`config.mk`:
```
export PLATFORM = asap7
export DESIGN_NAME = bcd_to_bin
export DESIGN_NICKNAME = d
export VERILOG_FILES = /design/src/rtl/bcd_to_bin.sv
export SDC_FILE = /design/constraint.sdc
export NUM_CORES = 1
export LEC_CHECK = 0
export BUFFER_PORTS_ARGS = -buffer_cell BUFx4_ASAP7_75t_R
export CORE_UTILIZATION = 45
export CORNER = TC
export CTS_CLUSTER_SIZE = 20
export DETAILED_ROUTE_END_ITERATION = 8
export PLACE_DENSITY = 0.66
export SETUP_SLACK_MARGIN = 15.0
export SLEW_MARGIN = 25
export SYNTH_ARGS = -nofsm -noshare
export SYNTH_HDL_FRONTEND = slang
export SYNTH_SLANG_ARGS = --single-unit
```
`constraint.sdc`:
```
# times in ps, capacitances in fF
create_clock -name iClk -period 270 [get_ports iClk]
set_input_delay 40.5 -clock iClk [delete_from_list [all_inputs] [get_ports iClk]]
set_output_delay 40.5 -clock iClk [all_outputs]
set_load 5 [all_outputs]
```
`src/rtl/bcd_to_bin.sv`:
```
// -----------------------------------------------------------------------------
// bcd_to_bin
//
// Iterative BCD-to-binary converter using reverse double dabble. Four BCD
// digits (thousands, hundreds, tens, units) are turned into a W_BIN-bit binary
// word. This is the inverse of the binary-to-BCD shift-add converter. It turns
// operator-entered decimal values back into the binary frequency word.
//
// Each iteration shifts {bcd, bin} right by one bit. It then subtracts 3 from
// every BCD nibble that has reached 8 or more. After W_BIN iterations the
// binary word holds the result and the BCD register has drained to zero.
//
// Optional feature (macro BCD_TO_BIN_FAST_EN):
//   undefined : separate SHIFT and ADJUST states, result after 2*W_BIN cycles
//   defined   : shift and nibble correction merged into one state,
//               result after W_BIN cycles
//
// Handshake (start/done):
//   iStart is sampled only while the block is idle (oBusy low). Valid digits
//   start a conversion, and oBusy rises in the next cycle. When the result is
//   ready, oDone pulses for one cycle with oFrec updated; the block is already
//   idle in that cycle and may accept a new iStart. If any digit is above 9,
//   iStart produces a one-cycle oError pulse instead and the block stays idle.
//   oDone and oError are never high together.
//
// Parameters:
//   W_BIN   width of the binary result; 2**W_BIN must exceed 9999
//
// Ports:
//   iClk     in   1      system clock, rising edge
//   iRst_n   in   1      asynchronous active-low reset
//   iStart   in   1      start request, sampled only in IDLE
//   iUM      in   4      thousands digit
//   iC       in   4      hundreds digit
//   iD       in   4      tens digit
//   iU       in   4      units digit
//   oFrec    out  W_BIN  converted value, held until the next good conversion
//   oDone    out  1      one-cycle pulse, oFrec valid and updated
//   oError   out  1      one-cycle pulse, an input digit was above 9
//   oBusy    out  1      high while a conversion is in progress
//   oState   out  2      current FSM state (debug observation)
// -----------------------------------------------------------------------------
module bcd_to_bin #(
  parameter int W_BIN = 14
) (
  input  logic             iClk,
  input  logic             iRst_n,
  input  logic             iStart,
  input  logic [3:0]       iUM,
  input  logic [3:0]       iC,
  input  logic [3:0]       iD,
  input  logic [3:0]       iU,
  output logic [W_BIN-1:0] oFrec,
  output logic             oDone,
  output logic             oError,
  output logic             oBusy,
  output logic [1:0]       oState
);

  localparam int CW = $clog2(W_BIN + 1);

  // In the fast build S_SHIFT is the single merged iteration state and
  // S_ADJUST is never entered.
  typedef enum logic [1:0] {
    S_IDLE   = 2'd0,
    S_SHIFT  = 2'd1,
    S_ADJUST = 2'd2
  } state_t;

  state_t            state_q, state_d;
  logic [15:0]       bcd_q, bcd_d;
  logic [W_BIN-1:0]  bin_q, bin_d;
  logic [W_BIN-1:0]  frec_q, frec_d;
  logic [CW-1:0]     cnt_q, cnt_d;
  logic              done_q, done_d;
  logic              err_q, err_d;

  logic              digits_bad;
  logic              last_step;
  logic [15:0]       shift_bcd;
  logic [W_BIN-1:0]  shift_bin;

  // A nibble of 8 or more after a right shift means a 1 came down from the
  // next decade. That 1 is worth 5 here rather than 8, so subtract 3.
  function automatic logic [15:0] nibble_adjust(input logic [15:0] b);
    logic [15:0] r;
    r = b;
    for (int i = 0; i < 4; i++) begin
      if (b[4*i+3]) begin
        r[4*i +: 4] = b[4*i +: 4] - 4'd3;
      end
    end
    return r;
  endfunction

  assign digits_bad = (iUM > 4'd9) || (iC > 4'd9) || (iD > 4'd9) || (iU > 4'd9);

  // Logical right shift of the concatenation {bcd, bin}.
  assign shift_bcd = {1'b0, bcd_q[15:1]};
  assign shift_bin = {bcd_q[0], bin_q[W_BIN-1:1]};

  // last_step marks the cycle whose register update completes the final
  // iteration. The counter counts shifts already performed.
`ifdef BCD_TO_BIN_FAST_EN
  assign last_step = (state_q == S_SHIFT) && (cnt_q == CW'(W_BIN - 1));
`else
  assign last_step = (state_q == S_ADJUST) && (cnt_q == CW'(W_BIN));
`endif

  // ---------------------------------------------------------------------------
  // State register
  // ---------------------------------------------------------------------------
  always_ff @(posedge iClk or negedge iRst_n) begin
    if (!iRst_n) begin
      state_q <= S_IDLE;
    end else begin
      state_q <= state_d;
    end
  end

  // ---------------------------------------------------------------------------
  // Next-state logic
  // ---------------------------------------------------------------------------
  always_comb begin
    state_d = state_q;
    case (state_q)
      S_IDLE: begin
        if (iStart && !digits_bad) begin
          state_d = S_SHIFT;
        end
      end
`ifdef BCD_TO_BIN_FAST_EN
      S_SHIFT: begin
        if (last_step) begin
          state_d = S_IDLE;
        end
      end
`else
      S_SHIFT: begin
        state_d = S_ADJUST;
      end
      S_ADJUST: begin
        if (last_step) begin
          state_d = S_IDLE;
        end else begin
          state_d = S_SHIFT;
        end
      end
`endif
      default: begin
        state_d = S_IDLE;
      end
    endcase
  end

  // ---------------------------------------------------------------------------
  // Output and datapath next-value logic
  // ---------------------------------------------------------------------------
  always_comb begin
    bcd_d  = bcd_q;
    bin_d  = bin_q;
    cnt_d  = cnt_q;
    frec_d = frec_q;
    done_d = 1'b0;
    err_d  = 1'b0;
    case (state_q)
      S_IDLE: begin
        if (iStart) begin
          if (digits_bad) begin
            err_d = 1'b1;
          end else begin
            bcd_d = {iUM, iC, iD, iU};
            bin_d = '0;
            cnt_d = '0;
          end
        end
      end
`ifdef BCD_TO_BIN_FAST_EN
      S_SHIFT: begin
        bcd_d = nibble_adjust(shift_bcd);
        bin_d = shift_bin;
        cnt_d = cnt_q + CW'(1);
        if (last_step) begin
          frec_d = shift_bin;
          done_d = 1'b1;
        end
      end
`else
      S_SHIFT: begin
        bcd_d = shift_bcd;
        bin_d = shift_bin;
        cnt_d = cnt_q + CW'(1);
      end
      S_ADJUST: begin
        bcd_d = nibble_adjust(bcd_q);
        if (last_step) begin
          frec_d = bin_q;
          done_d = 1'b1;
        end
      end
`endif
      default: begin
      end
    endcase
  end

  // ---------------------------------------------------------------------------
  // Datapath and output registers
  // ---------------------------------------------------------------------------
  always_ff @(posedge iClk or negedge iRst_n) begin
    if (!iRst_n) begin
      bcd_q  <= '0;
      bin_q  <= '0;
      cnt_q  <= '0;
      frec_q <= '0;
      done_q <= 1'b0;
      err_q  <= 1'b0;
    end else begin
      bcd_q  <= bcd_d;
      bin_q  <= bin_d;
      cnt_q  <= cnt_d;
      frec_q <= frec_d;
      done_q <= done_d;
      err_q  <= err_d;
    end
  end

  assign oFrec  = frec_q;
  assign oDone  = done_q;
  assign oError = err_q;
  assign oBusy  = (state_q != S_IDLE);
  assign oState = state_q;

  // Every BCD unit must have moved into the binary word by the last step.
  a_bcd_drained : assert property (
    @(posedge iClk) disable iff (!iRst_n) last_step |-> (bcd_d == 16'd0)
  );

  a_done_err_excl : assert property (
    @(posedge iClk) disable iff (!iRst_n) !(done_q && err_q)
  );

endmodule

```
`asap7_excerpts/config.mk`:
```
# Some lines of asap7/config.mk
# A value set with ?= is a default, which the design's own settings replace.
export DONT_USE_CELLS          = *x1p*_ASAP7* *xp*_ASAP7*
export DONT_USE_CELLS          += SDF* ICG*
export IO_PLACER_H             ?= M4
export IO_PLACER_V             ?= M5
export PLACE_DENSITY ?= 0.60
export MIN_ROUTING_LAYER       ?= M2
export MIN_CLK_ROUTING_LAYER   ?= M4
export MAX_ROUTING_LAYER       ?= M7
```
`asap7_excerpts/tech.lef`:
```
# Some lines of asap7/lef/asap7_tech_1x_201209.lef
LAYER M1
  TYPE ROUTING ;
  DIRECTION VERTICAL ;
  PITCH 0.036 ;
  WIDTH 0.018 ;
END M1
LAYER M2
  TYPE ROUTING ;
  DIRECTION HORIZONTAL ;
  WIDTH 0.018 ;
  PITCH 0.045 0.036 ;
END M2
LAYER M3
  TYPE ROUTING ;
  DIRECTION VERTICAL ;
  PITCH 0.036 ;
  WIDTH 0.018 ;
END M3
LAYER M4
  TYPE ROUTING ;
  DIRECTION HORIZONTAL ;
  PITCH 0.048 ;
  WIDTH 0.024 ;
END M4
LAYER M5
  TYPE ROUTING ;
  DIRECTION VERTICAL ;
  PITCH 0.048 ;
  WIDTH 0.024 ;
END M5
LAYER M6
  TYPE ROUTING ;
  DIRECTION HORIZONTAL ;
  PITCH 0.064 ;
  WIDTH 0.032 ;
END M6
LAYER M7
  TYPE ROUTING ;
  DIRECTION VERTICAL ;
  PITCH 0.064 ;
  WIDTH 0.032 ;
  TYPE ROUTING ;
  DIRECTION VERTICAL ;
END M7
# Some lines of asap7/lef/asap7sc7p5t_28_R_1x_220121a.lef
SITE asap7sc7p5t
  CLASS CORE ;
  SIZE 0.054 BY 0.270 ;
END asap7sc7p5t
```
`asap7_excerpts/setRC.tcl`:
```
# Some lines of asap7/setRC.tcl
# Resistance in kohm and capacitance in fF, per um of wire. Final timing uses extracted values instead.
set_layer_rc -layer M2 -resistance 4.62311E-02 -capacitance 1.84542E-01
set_layer_rc -layer M3 -resistance 3.63251E-02 -capacitance 1.53955E-01
set_layer_rc -layer M4 -resistance 2.03083E-02 -capacitance 1.89434E-01
set_layer_rc -layer M5 -resistance 1.93005E-02 -capacitance 1.71593E-01
set_layer_rc -layer M6 -resistance 1.18619E-02 -capacitance 1.76146E-01
set_layer_rc -layer M7 -resistance 1.25311E-02 -capacitance 1.47030E-01
set_wire_rc -signal -resistance 3.23151E-02 -capacitance 1.73323E-01
set_wire_rc -clock -resistance 5.13971E-02 -capacitance 1.44549E-01
```
`asap7_excerpts/cells.lib`:
```
/* Parts of the Liberty data used for synthesis and timing (excerpt, values as in the source).
   Cells: for some kinds of gate, the type with the most total area after synthesis of the first
   run. It also covers part of the worst setup path after layout of the first run. Some of that
   path's arcs have their delay table, in full. Units and nominal conditions, the same in each file,
   are given once. Other cells, attributes and tables are omitted. */
/* asap7/lib/NLDM/asap7sc7p5t_INVBUF_RVT_TT_nldm_220122.lib.gz */
library (asap7sc7p5t_INVBUF_RVT_TT_nldm_211120) {
  delay_model : table_lookup;
  capacitive_load_unit (1,ff);
  leakage_power_unit : "1pW";
  time_unit : "1ps";
  voltage_unit : "1V";
  input_threshold_pct_fall : 50;
  input_threshold_pct_rise : 50;
  nom_temperature : 25;
  nom_voltage : 0.7;
  output_threshold_pct_fall : 50;
  output_threshold_pct_rise : 50;
  slew_lower_threshold_pct_fall : 10;
  slew_lower_threshold_pct_rise : 10;
  slew_upper_threshold_pct_fall : 90;
  slew_upper_threshold_pct_rise : 90;
  operating_conditions (PVT_0P7V_25C) {
    process : 1;
    temperature : 25;
    voltage : 0.7;
  }
  lu_table_template (delay_template_7x7_x1) {
    variable_1 : input_net_transition;
    variable_2 : total_output_net_capacitance;
  }
  cell (BUFx6f_ASAP7_75t_R) {
    area : 0.1458;
    pin (Y) {
      direction : output;
      function : "A";
      timing () {
        related_pin : "A";
        timing_sense : positive_unate;
        timing_type : combinational;
        cell_fall (delay_template_7x7_x1) {
          index_1 ("5, 10, 20, 40, 80, 160, 320");
          index_2 ("2.88, 5.76, 11.52, 23.04, 46.08, 92.16, 184.32");
          values ( \
            "15.8558, 18.1043, 21.8641, 28.5753, 41.4033, 66.7055, 117.228", \
            "17.6858, 19.9362, 23.7036, 30.4251, 43.2495, 68.5685, 119.083", \
            "21.2604, 23.4789, 27.2467, 33.9522, 46.7578, 72.028, 122.543", \
            "27.2737, 29.6023, 33.501, 40.2615, 53.0502, 78.4474, 128.971", \
            "35.5785, 38.1133, 42.1747, 49.1103, 61.9839, 87.2891, 137.748", \
            "46.8189, 49.6562, 54.0969, 61.3466, 74.2953, 99.6163, 150.213", \
            "62.2754, 65.5446, 70.569, 78.3292, 91.6669, 116.761, 167" \
          );
        }
      }
    }
    pin (A) {
      direction : input;
      capacitance : 1.20287;
      rise_capacitance : 1.20169;
      fall_capacitance : 1.20287;
    }
  }
  cell (INVx1_ASAP7_75t_R) {
    area : 0.04374;
    leakage_power () {
      value : 51.1588;
    }
    pin (Y) {
      direction : output;
      function : "!A";
    }
    pin (A) {
      direction : input;
      capacitance : 0.619928;
      rise_capacitance : 0.619928;
      fall_capacitance : 0.619647;
    }
  }
  cell (INVx4_ASAP7_75t_R) {
    area : 0.08748;
    pin (Y) {
      direction : output;
      function : "!A";
      timing () {
        related_pin : "A";
        timing_sense : negative_unate;
        timing_type : combinational;
        cell_rise (delay_template_7x7_x1) {
          index_1 ("5, 10, 20, 40, 80, 160, 320");
          index_2 ("2.88, 5.76, 11.52, 23.04, 46.08, 92.16, 184.32");
          values ( \
            "6.55403, 9.49216, 15.3197, 26.7619, 49.6712, 95.5237, 187.193", \
            "8.37148, 11.3026, 17.0486, 28.6026, 51.5135, 97.305, 188.964", \
            "11.1416, 14.9496, 20.9625, 32.5006, 55.386, 101.008, 192.745", \
            "14.9641, 20.2065, 28.0286, 40.0879, 62.8896, 108.81, 200.505", \
            "20.1329, 27.3178, 38.2356, 54.0581, 77.8081, 123.72, 214.89", \
            "27.1464, 37.1948, 52.3909, 74.2495, 105.985, 154.366, 245.071", \
            "36.9191, 50.6586, 71.3231, 102.13, 146.419, 210.227, 306.471" \
          );
        }
      }
    }
    pin (A) {
      direction : input;
      capacitance : 2.33645;
      rise_capacitance : 2.3361;
      fall_capacitance : 2.33645;
    }
  }
}
/* asap7/lib/NLDM/asap7sc7p5t_OA_RVT_TT_nldm_211120.lib.gz */
library (asap7sc7p5t_OA_RVT_TT_nldm_211120) {
  cell (OA21x2_ASAP7_75t_R) {
    area : 0.10206;
    leakage_power () {
      value : 177.822;
    }
    pin (Y) {
      direction : output;
      function : "(A1 * B) + (A2 * B)";
    }
    pin (A1) {
      direction : input;
      capacitance : 0.554684;
      rise_capacitance : 0.547145;
      fall_capacitance : 0.554684;
    }
    pin (A2) {
      direction : input;
      capacitance : 0.584891;
      rise_capacitance : 0.583924;
      fall_capacitance : 0.584891;
    }
    pin (B) {
      direction : input;
      capacitance : 0.572654;
      rise_capacitance : 0.572654;
      fall_capacitance : 0.565111;
    }
  }
}
/* asap7/lib/NLDM/asap7sc7p5t_SEQ_RVT_TT_nldm_220123.lib */
library (asap7sc7p5t_SEQ_RVT_TT_nldm_220123) {
  lu_table_template (delay_template_7x7) {
    variable_1 : input_net_transition;
    variable_2 : total_output_net_capacitance;
  }
  cell (DFFASRHQNx1_ASAP7_75t_R) {
    area : 0.37908;
    leakage_power () {
      value : 288.555;
    }
    pin (QN) {
      direction : output;
      function : "IQN";
      timing () {
        related_pin : "CLK";
        timing_sense : non_unate;
        timing_type : rising_edge;
        cell_fall (delay_template_7x7) {
          index_1 ("5, 10, 20, 40, 80, 160, 320");
          index_2 ("0.72, 1.44, 2.88, 5.76, 11.52, 23.04, 46.08");
          values ( \
            "52.3163, 58.133, 67.2161, 80.6453, 102.26, 141.037, 216.121", \
            "54.0278, 59.8579, 68.9454, 82.3745, 103.994, 142.767, 217.848", \
            "57.3852, 63.2169, 72.3062, 85.7377, 107.359, 146.133, 221.215", \
            "63.0432, 68.8819, 77.9739, 91.4094, 113.046, 151.79, 226.828", \
            "71.2421, 77.1001, 86.1947, 99.6339, 121.274, 160.028, 235.072", \
            "82.509, 88.3227, 97.4044, 110.844, 132.466, 171.227, 246.26", \
            "97.6352, 103.419, 112.47, 125.896, 147.549, 186.348, 261.403" \
          );
        }
      }
    }
    pin (CLK) {
      direction : input;
      capacitance : 0.462899;
      rise_capacitance : 0.462899;
      fall_capacitance : 0.461096;
    }
    pin (D) {
      direction : input;
      capacitance : 0.561679;
      rise_capacitance : 0.561679;
      fall_capacitance : 0.558755;
    }
    pin (RESETN) {
      direction : input;
      capacitance : 0.73979;
      rise_capacitance : 0.73979;
      fall_capacitance : 0.737324;
    }
    pin (SETN) {
      direction : input;
      capacitance : 1.07945;
      rise_capacitance : 1.07724;
      fall_capacitance : 1.07945;
    }
    ff (IQN,IQNN) {
      clear : "!SETN";
      clocked_on : "CLK";
      next_state : "!D";
      preset : "!RESETN";
    }
  }
}
/* asap7/lib/NLDM/asap7sc7p5t_SIMPLE_RVT_TT_nldm_211120.lib.gz */
library (asap7sc7p5t_SIMPLE_RVT_TT_nldm_211120) {
  cell (NAND2x1_ASAP7_75t_R) {
    area : 0.08748;
    leakage_power () {
      value : 91.2355;
    }
    pin (Y) {
      direction : output;
      function : "(!A) + (!B)";
    }
    pin (A) {
      direction : input;
      capacitance : 0.990183;
      rise_capacitance : 0.990183;
      fall_capacitance : 0.953971;
    }
    pin (B) {
      direction : input;
      capacitance : 0.990331;
      rise_capacitance : 0.988843;
      fall_capacitance : 0.990331;
    }
  }
}
```
# The excerpt's cells in the synthesized netlist of the first run
# cell count total_area_um2
set synth_cell_usage {}
lappend synth_cell_usage {DFFASRHQNx1 52 19.712}
lappend synth_cell_usage {OA21x2 35 3.572}
lappend synth_cell_usage {NAND2x1 33 2.887}
lappend synth_cell_usage {INVx1 37 1.618}
lappend synth_cell_usage {BUFx6f 3 0.437}
lappend synth_cell_usage {{types not in the excerpt (34)} 127 14.332}
lappend synth_cell_usage {total 287 42.559}

# Worst setup path after layout of the first run, arc by arc
# Loads are pin plus wire capacitance. Wire resistance can move a delay away from a plain table lookup.
dict set report layout_path_start {
  path_kind {register -> output}
  launch_clock_arrival_ps 60.7
}
# cell arc edge_in_out wire_delay_in_ps in_slew_ps output_load_fF arc_delay_ps
set layout_arcs {}
lappend layout_arcs {DFFASRHQNx1 {CLK -> QN} {rise -> fall} 0.0 54.7 2.14 76.2}
lappend layout_arcs {BUFx6f {A -> Y} {fall -> fall} 0.3 33.7 3.28 25.5}
lappend layout_arcs {AND2x6 {B -> Y} {fall -> fall} 0.6 9.6 3.49 23.3}
lappend layout_arcs {INVx4 {A -> Y} {fall -> rise} 0.5 10.7 1.98 7.6}
lappend layout_arcs {BUFx6f {A -> Y} {rise -> rise} 0.1 7.5 2.91 15.5}
lappend layout_arcs {BUFx6f {A -> Y} {rise -> rise} 0.4 8.7 5.11 17.7}
dict set report layout_capture {
  arrival_time_ps 228.9
  t_required_ps 229.5
  path_slack_ps 0.6
}

==> run summary, run 1 <==
Total Routed Length -> 870 um
Die Span X -> 11.7 um
Critical path peak fanout -> 2
Area share of and/or/nand/nor cells after synthesis -> 15.4%
Clock-pin transition on the worst setup and hold timing paths -> 55 ps
Post-DP Area -> 50.6 um2
Top cell type's share of synthesized area -> 46.3%
Core area -> 91.3 um2
Core Rows -> 35
Unrepaired setup endpoints after global routing -> yes
Reg power frac -> 29.2%
Adder-Cell Fraction of Synth Area -> 0%
Crit path max-delay family -> flip-flops
Die height -> 11.7 um
Clock period minus worst slack -> 269 ps
Critical Path Slowest Stage Cell -> DFFASRHQNx1
Post-synth top area cell -> DFFASRHQNx1
Worst-Skew Late Latency -> 62 ps
WP buf/inv -> 4
DIE AREA -> 137 um2
Remaining antenna violation count -> 0
Slew margin rel. -> 57.4%
Layout cell share with drive strength beyond 1 -> 39.0%
DRT iter0 DRCs -> 84
HP Class -> in -> async
Lkg Pwr -> 45.7 nW
Ports -> 38
CTS sink count -> 52
Pwr/cell area -> 23300 nW/um2
Area contributors post-synth -> DFFASRHQNx1, OA21x2, NAND2x1
Final Net Count -> 428
Syn Inst Count -> 287
Gr usage total -> 7.87%
Max-Cap Viols -> 0
Clock Skew -> 8.08 ps
DRC -> 0
Clk buf depth -> 2
Sw frac -> 42.9%
Vias in the first global route -> 2978
Max stage delay on crit path -> 76 ps
Seq/Total Area, Yosys -> 46.3%
Finish-stage setup viols -> 0
Post-synthesis compound-gate area fraction -> 29.6%
Largest net degree at the start of global routing -> 53
Peak VDD IR -> 6050 uV
Synth Register Bits -> 52
Total CTS buffers -> 5
Final GP Congestion -> 0.546
Total number of vias -> 3196
Antenna cells -> 0
First-pass GRT wire length -> 1.42 mm
Worst Tran Pin Value -> 136 ps
Avg Cell Area, Syn -> 0.148 um2
Cell area after layout -> 55.8 um2
Top post-synthesis cells by count -> DFFASRHQNx1, INVx1, OA21x2, NAND2x1, OAI22x1
DR pass1 iterations -> 3
DP Wirelength -> 575 um
Post-synth cell types -> 39
Kind of critical path -> reg -> out
Fin worst setup slack -> 0.645 ps
Synth Flop Type -> DFFASRHQNx1
CP Data Required Time -> 230 ps
Synth warnings -> 1
Clock Tree Root -> BUFx2
Status -> finished, final reports clean
Fraction of registers with async set/reset -> 100%
Pint -> 742 uW
Gr ovfl total -> 0
Worst setup EP type -> output pin
Initial core utilization -> 46.6%
Largest family of logic cells by synthesized area -> compound AO/OA/AOI/OAI gates
DR WL/cell -> 1.81 um
Place WS -> -4.79 ps
DP Cell Count -> 446
NetSw -> 557 uW
Startpoint Class -> flop
PortBufs -> 37
Setup total negative slack -> 0 ps
Most frequent cell after synthesis -> DFFASRHQNx1
Comb pwr share -> 62.4%
Max Freq -> 3710 MHz
Tcrit/Tclk final -> 99.8%
Xor/xnor share of the synthesized area -> 0.377%
H-tree depth -> 2
Final Non-Filler Cells -> 480
Most common cell on crit path -> BUFx6f
CTS tree -> built
Drt via density -> 6.66
Area grow syn2layout -> 31.1%
Slew Limit Fails -> 0
Final number of hold-violating endpoints -> 0
Crit-path cells -> BUFx6f -> AND2x6 -> INVx4 -> BUFx6f -> BUFx6f
Crit path DAT -> 229 ps
Clock network fraction of total power -> 8.4%
Cell Area, Synth -> 42.6 um2
-- final cells by class --
cell class / count / area (um2)
inverters: 41 / 2.00
fillers: 517 / 35.5
clock buffers: 5 / 0.365
tie cells: 52 / 2.27
flip-flops and latches: 52 / 19.7
clock inverters: 3 / 0.539
repair buffers: 80 / 9.13
well taps: 70 / 2.04
multi-input cells: 177 / 19.8
-- state kept, by name, summed over array words and instances (netlist names) --
register  flops
oFrec        14
bcd_q        16
cnt_q         4
bin_q        14
oError        1
oState        2
oDone         1
-- final timing paths --
kind	slack, ps	startpoint	depth (start not counted)	to
setup / recovery	0.6	oState[0]	5	oBusy
hold / removal	2	iRst_n	2	bcd_q[12]
setup reg to reg	2	oState[0]	6	cnt_q[3]
hold reg to reg	58	bin_q[9]	1	bin_q[8]
max in group asynchronous	218	iRst_n	2	oFrec[2]
min in group iClk	12	iU[3]	4	bcd_q[3]
-- per-layer routing --
| metal | wire, um | GRT usage, % | part of all wire [%] |
|---|---|---|---|
| M4 | 76 | 2.20 | 8.7 |
| M5 | 24 | 1.73 | 2.8 |
| M2 | 325 | 17.8 | 37 |
| M3 | 444 | 16.5 | 51 |
| M6 | 0 | 0 | 0 |
| M7 | 0 | 0 | 0 |
-- power groups by stage --
stage	sequential [mW]	clock, mW	combinational [mW]
4_1_cts	0.379	0.112	0.762
5_1_grt	0.385	0.117	0.840
6_report	0.379	0.110	0.810
3_5_place_dp	0.387	0	0.656
2_1_floorplan	0.367	0	0.569
3_3_place_gp	0.387	0	0.654
-- metrics by stage --
stage               hold WS [ps]  total power [mW]  util (%)
detailed placement          60.6              1.04      55.4
finish                      2.43              1.30      61.1
floorplan                   19.3             0.936         -
global placement            60.4              1.04      55.4
CTS                         8.53              1.25      59.6
global route                5.45              1.34      61.1
-- logic make-up after synthesis --
group	after synthesis
compound gates	107
xor+xnor	1
buf+inv	57
flops	52
other cells	1
simple gates	69
-- timing repair --
| action | CTS | global route |
|---|---|---|
| hold endpoints to repair | 41 | 0 |
| gates cloned | 1 | 2 |
| resized for setup | 26 | 21 |
| pin swaps | 4 | 7 |
| setup buffers | 19 | 3 |
| setup endpoints to repair | 19 | 28 |
| hold buffers | 2 | 0 |
-- cells in the final DEF, fill, tap and decap left out, types with 5 or more instances in the layout --
| cell | instances |
|---|---|
| BUFx6f | 13 |
| BUFx3 | 22 |
| OA211x2 | 9 |
| TIEHIx1 | 52 |
| BUFx4 | 34 |
| NAND2x2 | 5 |
| NAND2x1 | 30 |
| INVx1 | 37 |
| OA21x2 | 35 |
| AOI21x1 | 10 |
| BUFx12f | 5 |
| AO221x1 | 5 |
| OAI22x1 | 14 |
| BUFx2 | 9 |
| AND3x1 | 7 |
| OAI21x1 | 6 |
| OR3x1 | 8 |
| DFFASRHQNx1 | 52 |
| AO21x1 | 10 |
Note: power is estimated with default switching activity, not from simulation.
==> run 2, diff against run 1 <==
--- a/config.mk
+++ b/config.mk
@@ -6,11 +6,13 @@
 export NUM_CORES = 1
 export LEC_CHECK = 0
 export BUFFER_PORTS_ARGS = -buffer_cell BUFx4_ASAP7_75t_R
+export CORE_ASPECT_RATIO = 0.6
 export CORE_UTILIZATION = 45
 export CORNER = TC
 export CTS_CLUSTER_SIZE = 20
 export DETAILED_ROUTE_END_ITERATION = 8
 export PLACE_DENSITY = 0.66
+export REMOVE_ABC_BUFFERS = 1
 export SETUP_SLACK_MARGIN = 15.0
 export SLEW_MARGIN = 25
 export SYNTH_ARGS = -nofsm -noshare
==> run 2 against run 1 <==
Against the previous run:
- wire length is 1.7% higher
- clock power increased by 15%
- critical endpoint is now bcd_q[14]
- fmax rose by 6.3%
- die area rose by 0.93%
- sequential cell count is the same
- cell area fell by 2.8%
- worst setup slack gained 16 ps
- non-clock buffer count is 4 lower
- sequential power rose by 1%
- largest power group unchanged
- largest cell class unchanged
==> run summary, run 2 (synthesis results as in run 1) <==
Origin of the critical flop-to-flop path -> oState[0]
Worst reg2reg path depth -> 7 (+1)
Worst-Skew Late Latency -> 60 ps (-3 ps)
Clock-pin transition on the worst setup and hold timing paths -> 30 ps (-26 ps)
Largest net degree at the start of global routing -> 53 (unchanged)
NetSw -> 539 uW (-3.3%)
Core area -> 91.3 um2 (about the same)
DR pass1 iterations -> 3 (unchanged)
Clock period minus worst slack -> 253 ps (-15.9 ps)
Finish-stage setup viols -> 0 (unchanged)
CTS tree -> built
Clock network fraction of total power -> 10.0% (+1.6 points)
Critical path peak fanout -> 10 (+8)
CP Data Required Time -> 312 ps (+83 ps)
Tcrit/Tclk final -> 93.9% (-5.9 points)
DP Wirelength -> 609 um (+5.8%)
Core Rows -> 27 (-23%)
Worst Tran Pin Value -> 153 ps (+16.5 ps)
Critical Path Slowest Stage Cell -> DFFASRHQNx1
Die height -> 9.53 um (-19%)
Initial core utilization -> 46.6% (about the same)
Commonest non-fill, non-tap cells in the layout -> DFFASRHQNx1, TIEHIx1, BUFx4, INVx1, OA21x2
DIE AREA -> 139 um2 (+0.93%)
Max Freq -> 3950 MHz (+6.3%)
Gr usage total -> 7.79% (-0.079 points)
Area grow syn2layout -> 27.5%
Clk buf depth -> 2 (unchanged)
CTS sink count -> 52 (unchanged)
Clock Tree Root -> BUFx4
Place WS -> -5.44 ps (-0.649 ps)
Final GP Congestion -> 0.563 (+3.1%)
Unrepaired setup endpoints after global routing -> yes
Fin worst setup slack -> 16.6 ps (+15.9 ps)
Ports -> 38 (unchanged)
Crit path DAT -> 296 ps (+67 ps)
Reg2reg setup slack -> 17 ps (+15 ps)
Remaining antenna violation count -> 0 (unchanged)
DR WL/cell -> 1.92 um (+6.1%)
Final number of hold-violating endpoints -> 0 (unchanged)
Pwr/cell area -> 23200 nW/um2 (-0.27%)
Pint -> 720 uW (-2.9%)
Slew Limit Fails -> 0 (unchanged)
Slew margin rel. -> 52.3% (-5.1 points)
Lkg Pwr -> 43.8 nW (-4.3%)
Largest Register -> bcd_q
FF-to-FF End -> bcd_q[14]
Status -> finished, final reports clean
# fillers -> 499 (-3.5%)
Die Span X -> 14.6 um (+24%)
Final Net Count -> 424 (-0.93%)
Multi-input gate area -> 19.8 um2 (about the same)
Setup total negative slack -> 0 ps (unchanged)
Sw frac -> 42.8% (-0.11 points)
Pwr Total -> 1.26 mW (-3.1%)
Max-Cap Viols -> 0 (unchanged)
Register area -> 19.7 um2 (unchanged)
Clock Skew -> 4.61 ps (-3.47 ps)
Total CTS buffers -> 5 (unchanged)
Vias in the first global route -> 2783 (-6.5%)
Drt via density -> 6.96 (+4.5%)
Antenna cells -> 0 (unchanged)
Max FFs per register -> 16 (unchanged)
Kind of critical path -> reg -> reg
Final Non-Filler Cells -> 460 (-4.2%)
M3 wire len -> 372 um (-16%)
Max stage delay on crit path -> 68 ps (-9 ps)
Gr ovfl total -> 0 (unchanged)
Layout cell share with drive strength beyond 1 -> 38.7% (-0.35 points)
Reg power frac -> 30.5% (+1.3 points)
Crit-path cells -> BUFx3 -> BUFx6f -> BUFx12f -> OR2x2 -> NAND2x2 -> AO221x1 -> OA21x2
First-pass GRT wire length -> 1.37 mm (-3.5%)
HP Class -> in -> async
DRT iter0 DRCs -> 115 (+37%)
Crit path max-delay family -> buffers and inverters
Comb pwr share -> 59.5% (-2.9 points)
DP Cell Count -> 435 (-2.5%)
DRC -> 0 (unchanged)
H-tree depth -> 2 (unchanged)
PortBufs -> 37 (unchanged)
M4 routed WL -> 104 um (+37%)
Worst setup EP type -> flop
Routed M2 length -> 380 um (+17%)
Peak VDD IR -> 5770 uV (-4.6%)
WP buf/inv -> 3 (-1)
Total Routed Length -> 885 um (+1.7%)
Total number of vias -> 3200 (+0.13%)
Startpoint Class -> flop
## run 2: what timing repair did
action | CTS | global route
gates cloned | 0 | 1
hold endpoints to repair | 0 | 2
hold buffers | 0 | 2
setup endpoints to repair | 14 | 24
resized for setup | 18 | 16
setup buffers | 8 | 7
pin swaps | 2 | 7
## run 2: layout make-up
cell class              instances  share of cell area (%)
tie cells                      52                    4.19
well taps                      54                    2.90
multi-input cells             177                    36.4
flip-flops and latches         52                    36.3
clock inverters                 1                   0.161
clock buffers                   7                    1.40
inverters                      41                    3.63
repair buffers                 76                    14.9
## run 2: per-stage QoR
stage	utilization, %	cell area [um2]	hold WS (ps)
5_1_grt	59.4	54.3	10.8
3_5_place_dp	55.5	50.7	60.0
2_1_floorplan	-	43.2	19.3
6_report	59.4	54.3	7.11
4_1_cts	58.0	53.0	1.30
3_3_place_gp	55.5	50.7	60.0
## run 2: how the worst max path moves through the flow
stage | from | end | slack (ps) | cells past startpoint
5_1_grt | oState[0] | bcd_q[1] | 10 | 7
2_1_floorplan | oState[0] | bcd_q[13] | -111 | 6
6_report | oState[0] | bcd_q[14] | 17 | 7
3_5_place_dp | iD[2] | bin_q[10] | -5 | 6
3_3_place_gp | iD[1] | bin_q[13] | 0.7 | 6
4_1_cts | oState[1] | oBusy | 9 | 5
## run 2: routing by layer
layer / share of wire (%) / global-route usage (%)
M7: 0 / 0
M6: 0 / 0
M5: 3.2 / 2.06
M4: 12 / 2.66
M3: 42 / 12.7
M2: 43 / 20.9
## run 2: power by group through the flow
stage / registers, mW / clock network (mW) / logic (mW)
detailed placement: 0.387 / 0 / 0.666
finish: 0.384 / 0.126 / 0.750
global placement: 0.387 / 0 / 0.663
global route: 0.389 / 0.134 / 0.781
CTS: 0.380 / 0.128 / 0.720
floorplan: 0.395 / 0 / 0.495
==> run 3, diff against run 2 <==
--- a/config.mk
+++ b/config.mk
@@ -11,7 +11,7 @@
 export CORNER = TC
 export CTS_CLUSTER_SIZE = 20
 export DETAILED_ROUTE_END_ITERATION = 8
-export PLACE_DENSITY = 0.66
+export PLACE_DENSITY_LB_ADDON = 0.15
 export REMOVE_ABC_BUFFERS = 1
 export SETUP_SLACK_MARGIN = 15.0
 export SLEW_MARGIN = 25
==> run 3 against run 2 <==
Against the previous run:
- global-route usage down 0.20 points
- via count down 0.88%
- combinational power increased by 2%
- non-clock buffer count down 3
- die area did not move
- core utilization fell by 0.27 points
- critical path depth decreased by 1
- fmax is 0.17% lower
- final cell count decreased by 0.65%
- largest cell class is now registers
==> run summary, run 3 (synthesis results as in run 1) <==
HP Class -> in -> reg
Worst Hold Path Cells -> 2
Core area -> 91.3 um2 (unchanged)
Drt via density -> 6.94 (-0.22%)
Reg power frac -> 30.0% (-0.5 points)
H-tree depth -> 2 (unchanged)
Unrepaired setup endpoints after global routing -> yes
Layout cell share with drive strength beyond 1 -> 37.0% (-1.7 points)
Commonest non-fill, non-tap cells in the layout -> DFFASRHQNx1, TIEHIx1, BUFx4, INVx1, OA21x2
Critical Path Slowest Stage Cell -> DFFASRHQNx1
CP Data Required Time -> 330 ps (+18 ps)
Crit-path cells -> BUFx6f -> BUFx12f -> OR3x1 -> OR3x1 -> OA211x2 -> AO21x2
Lkg Pwr -> 43.6 nW (-0.33%)
Total number of vias -> 3172 (-0.88%)
Final Net Count -> 421 (-0.71%)
WP buf/inv -> 2 (-1)
Sw frac -> 42.4% (-0.38 points)
Worst-Skew Late Latency -> 60 ps (about the same)
Clk buf depth -> 2 (unchanged)
Largest Register -> bcd_q
Worst reg2reg path depth -> 6 (-1)
Core Rows -> 27 (unchanged)
Gr ovfl total -> 0 (unchanged)
Area grow syn2layout -> 26.9%
Most common cell on crit path -> OR3x1
Critical path peak fanout -> 6 (-4)
DP Wirelength -> 600 um (-1.4%)
Post-DP Area -> 50.5 um2 (-0.35%)
Origin of the critical flop-to-flop path -> oState[0]
CTS sink count -> 52 (unchanged)
DRC -> 0 (unchanged)
CTS tree -> built
Initial core utilization -> 46.6% (unchanged)
# fillers -> 487 (-2.4%)
Final GP Congestion -> 0.572 (+1.8%)
Reg2reg setup slack -> 16 ps (about the same)
Total Routed Length -> 869 um (-1.8%)
DRT iter0 DRCs -> 57 (-50%)
Kind of critical path -> reg -> reg
DR WL/cell -> 1.90 um (-1.2%)
Vias in the first global route -> 2670 (-4.1%)
Pwr/cell area -> 23500 nW/um2 (+1.4%)
Worst Setup SP -> oState[0]
Max stage delay on crit path -> 70 ps (+3 ps)
Clock period minus worst slack -> 254 ps (+0.430 ps)
CP Depth -> 6 (-1)
NetSw -> 539 uW (about the same)
Startpoint Class -> flop
Max FFs per register -> 16 (unchanged)
Worst setup EP type -> flop
DIE AREA -> 139 um2 (unchanged)
First-pass GRT wire length -> 1.33 mm (-2.3%)
Fin worst setup slack -> 16.2 ps (-0.430 ps)
Tcrit/Tclk final -> 94.0% (+0.16 points)
Clock Skew -> 4.55 ps (-0.0536 ps)
Peak VDD IR -> 6320 uV (+9.6%)
Status -> finished, final reports clean
Final number of hold-violating endpoints -> 0 (unchanged)
Clock network fraction of total power -> 9.8% (-0.2 points)
Setup crit end -> cnt_q[3]
Slew margin rel. -> 56.0% (+3.7 points)
Crit path DAT -> 314 ps (+18 ps)
DP Cell Count -> 431 (-0.92%)
Remaining antenna violation count -> 0 (unchanged)
Pwr Total -> 1.27 mW (+0.96%)
Die height -> 9.53 um (unchanged)
Finish-stage setup viols -> 0 (unchanged)
Clock-pin transition on the worst setup and hold timing paths -> 30 ps (about the same)
FF-to-FF End -> cnt_q[3]
Total CTS buffers -> 5 (unchanged)
Ports -> 38 (unchanged)
Cell area after layout -> 54.0 um2 (-0.46%)
Clock Tree Root -> BUFx4
DR pass1 iterations -> 4 (+1)
Max Freq -> 3940 MHz (-0.17%)
Finished Core Util -> 59.1% (-0.27 points)
Worst Tran Pin Value -> 141 ps (-11.9 ps)
Final Non-Filler Cells -> 457 (-0.65%)
Max-Cap Viols -> 0 (unchanged)
Place WS -> 0.731 ps (+6.17 ps)
Antenna cells -> 0 (unchanged)
Crit path max-delay family -> simple AND/OR/NAND/NOR gates
PortBufs -> 37 (unchanged)
Largest net degree at the start of global routing -> 53 (unchanged)
Comb pwr share -> 60.3% (+0.8 points)
Gr usage total -> 7.59% (-0.20 points)
Slew Limit Fails -> 0 (unchanged)
Die Span X -> 14.6 um (unchanged)
Pint -> 732 uW (+1.6%)
==> run 3: changes by cell type in the layout (fill, tap and decap cells not counted), sizes merged <==
| cell | change |
|---|---|
| BUF | -3 |
==> run 3: final cells by class <==
type	instances	area, um2	share of cell area [%]
tie	52	2.27	4.21
multi-input combinational	177	19.5	36.1
timing repair buffer	73	8.14	15.1
clock inverter	1	0.0875	0.162
inverter	41	1.98	3.67
tap	54	1.57	2.92
clock buffer	7	0.758	1.40
sequential	52	19.7	36.5
==> run 3: power groups by stage <==
stage | registers [mW] | logic [mW] | clock network (mW)
2_1_floorplan | 0.395 | 0.495 | 0
3_3_place_gp | 0.389 | 0.664 | 0
3_5_place_dp | 0.388 | 0.666 | 0
4_1_cts | 0.380 | 0.714 | 0.127
5_1_grt | 0.387 | 0.796 | 0.133
6_report | 0.381 | 0.766 | 0.124
==> run 3: worst min path at each step <==
stage,from,to
after floorplan,iRst_n,bcd_q[0]
after detailed placement,bin_q[0],bin_q[0]
after CTS,iRst_n,oFrec[10]
final,iStart,oError
after global placement,bin_q[0],bin_q[0]
after global routing,iStart,oError
==> run 3: worst register-to-register path, stage delays in order, from the launching register on <==
cell and delay, ps:
DFFASRHQNx1 70, BUFx6f 26, BUFx12f 18, OR3x1 32, OR3x1 39, OA211x2 43, AO21x2 26
==> run 3: per-layer routing <==
| layer | vias to the layer above | wire (um) | global-route usage [%] |
|---|---|---|---|
| M7 | - | 0 | 0 |
| M6 | 0 | 0 | 0 |
| M5 | 0 | 27 | 1.94 |
| M4 | 37 | 121 | 3.32 |
| M3 | 223 | 349 | 11.6 |
| M2 | 1737 | 370 | 20.7 |
| M1 | 1175 | - | - |
==> run 3: through the flow <==
step | hold slack, ps | TNS [ps]
3_5_place_dp | 60.3 | 0
2_1_floorplan | 19.3 | -2740
4_1_cts | 0.821 | 0
5_1_grt | 1.24 | 0
6_report | 2.27 | 0
3_3_place_gp | 59.9 | 0
==> run 3: timing repair <==
item	CTS	global route
resized for setup	12	16
cloned	0	2
setup buffers	8	8
hold buffers	0	1
hold endpoints to repair	0	7
endpoints found under the setup margin	15	16
pin swaps	2	5
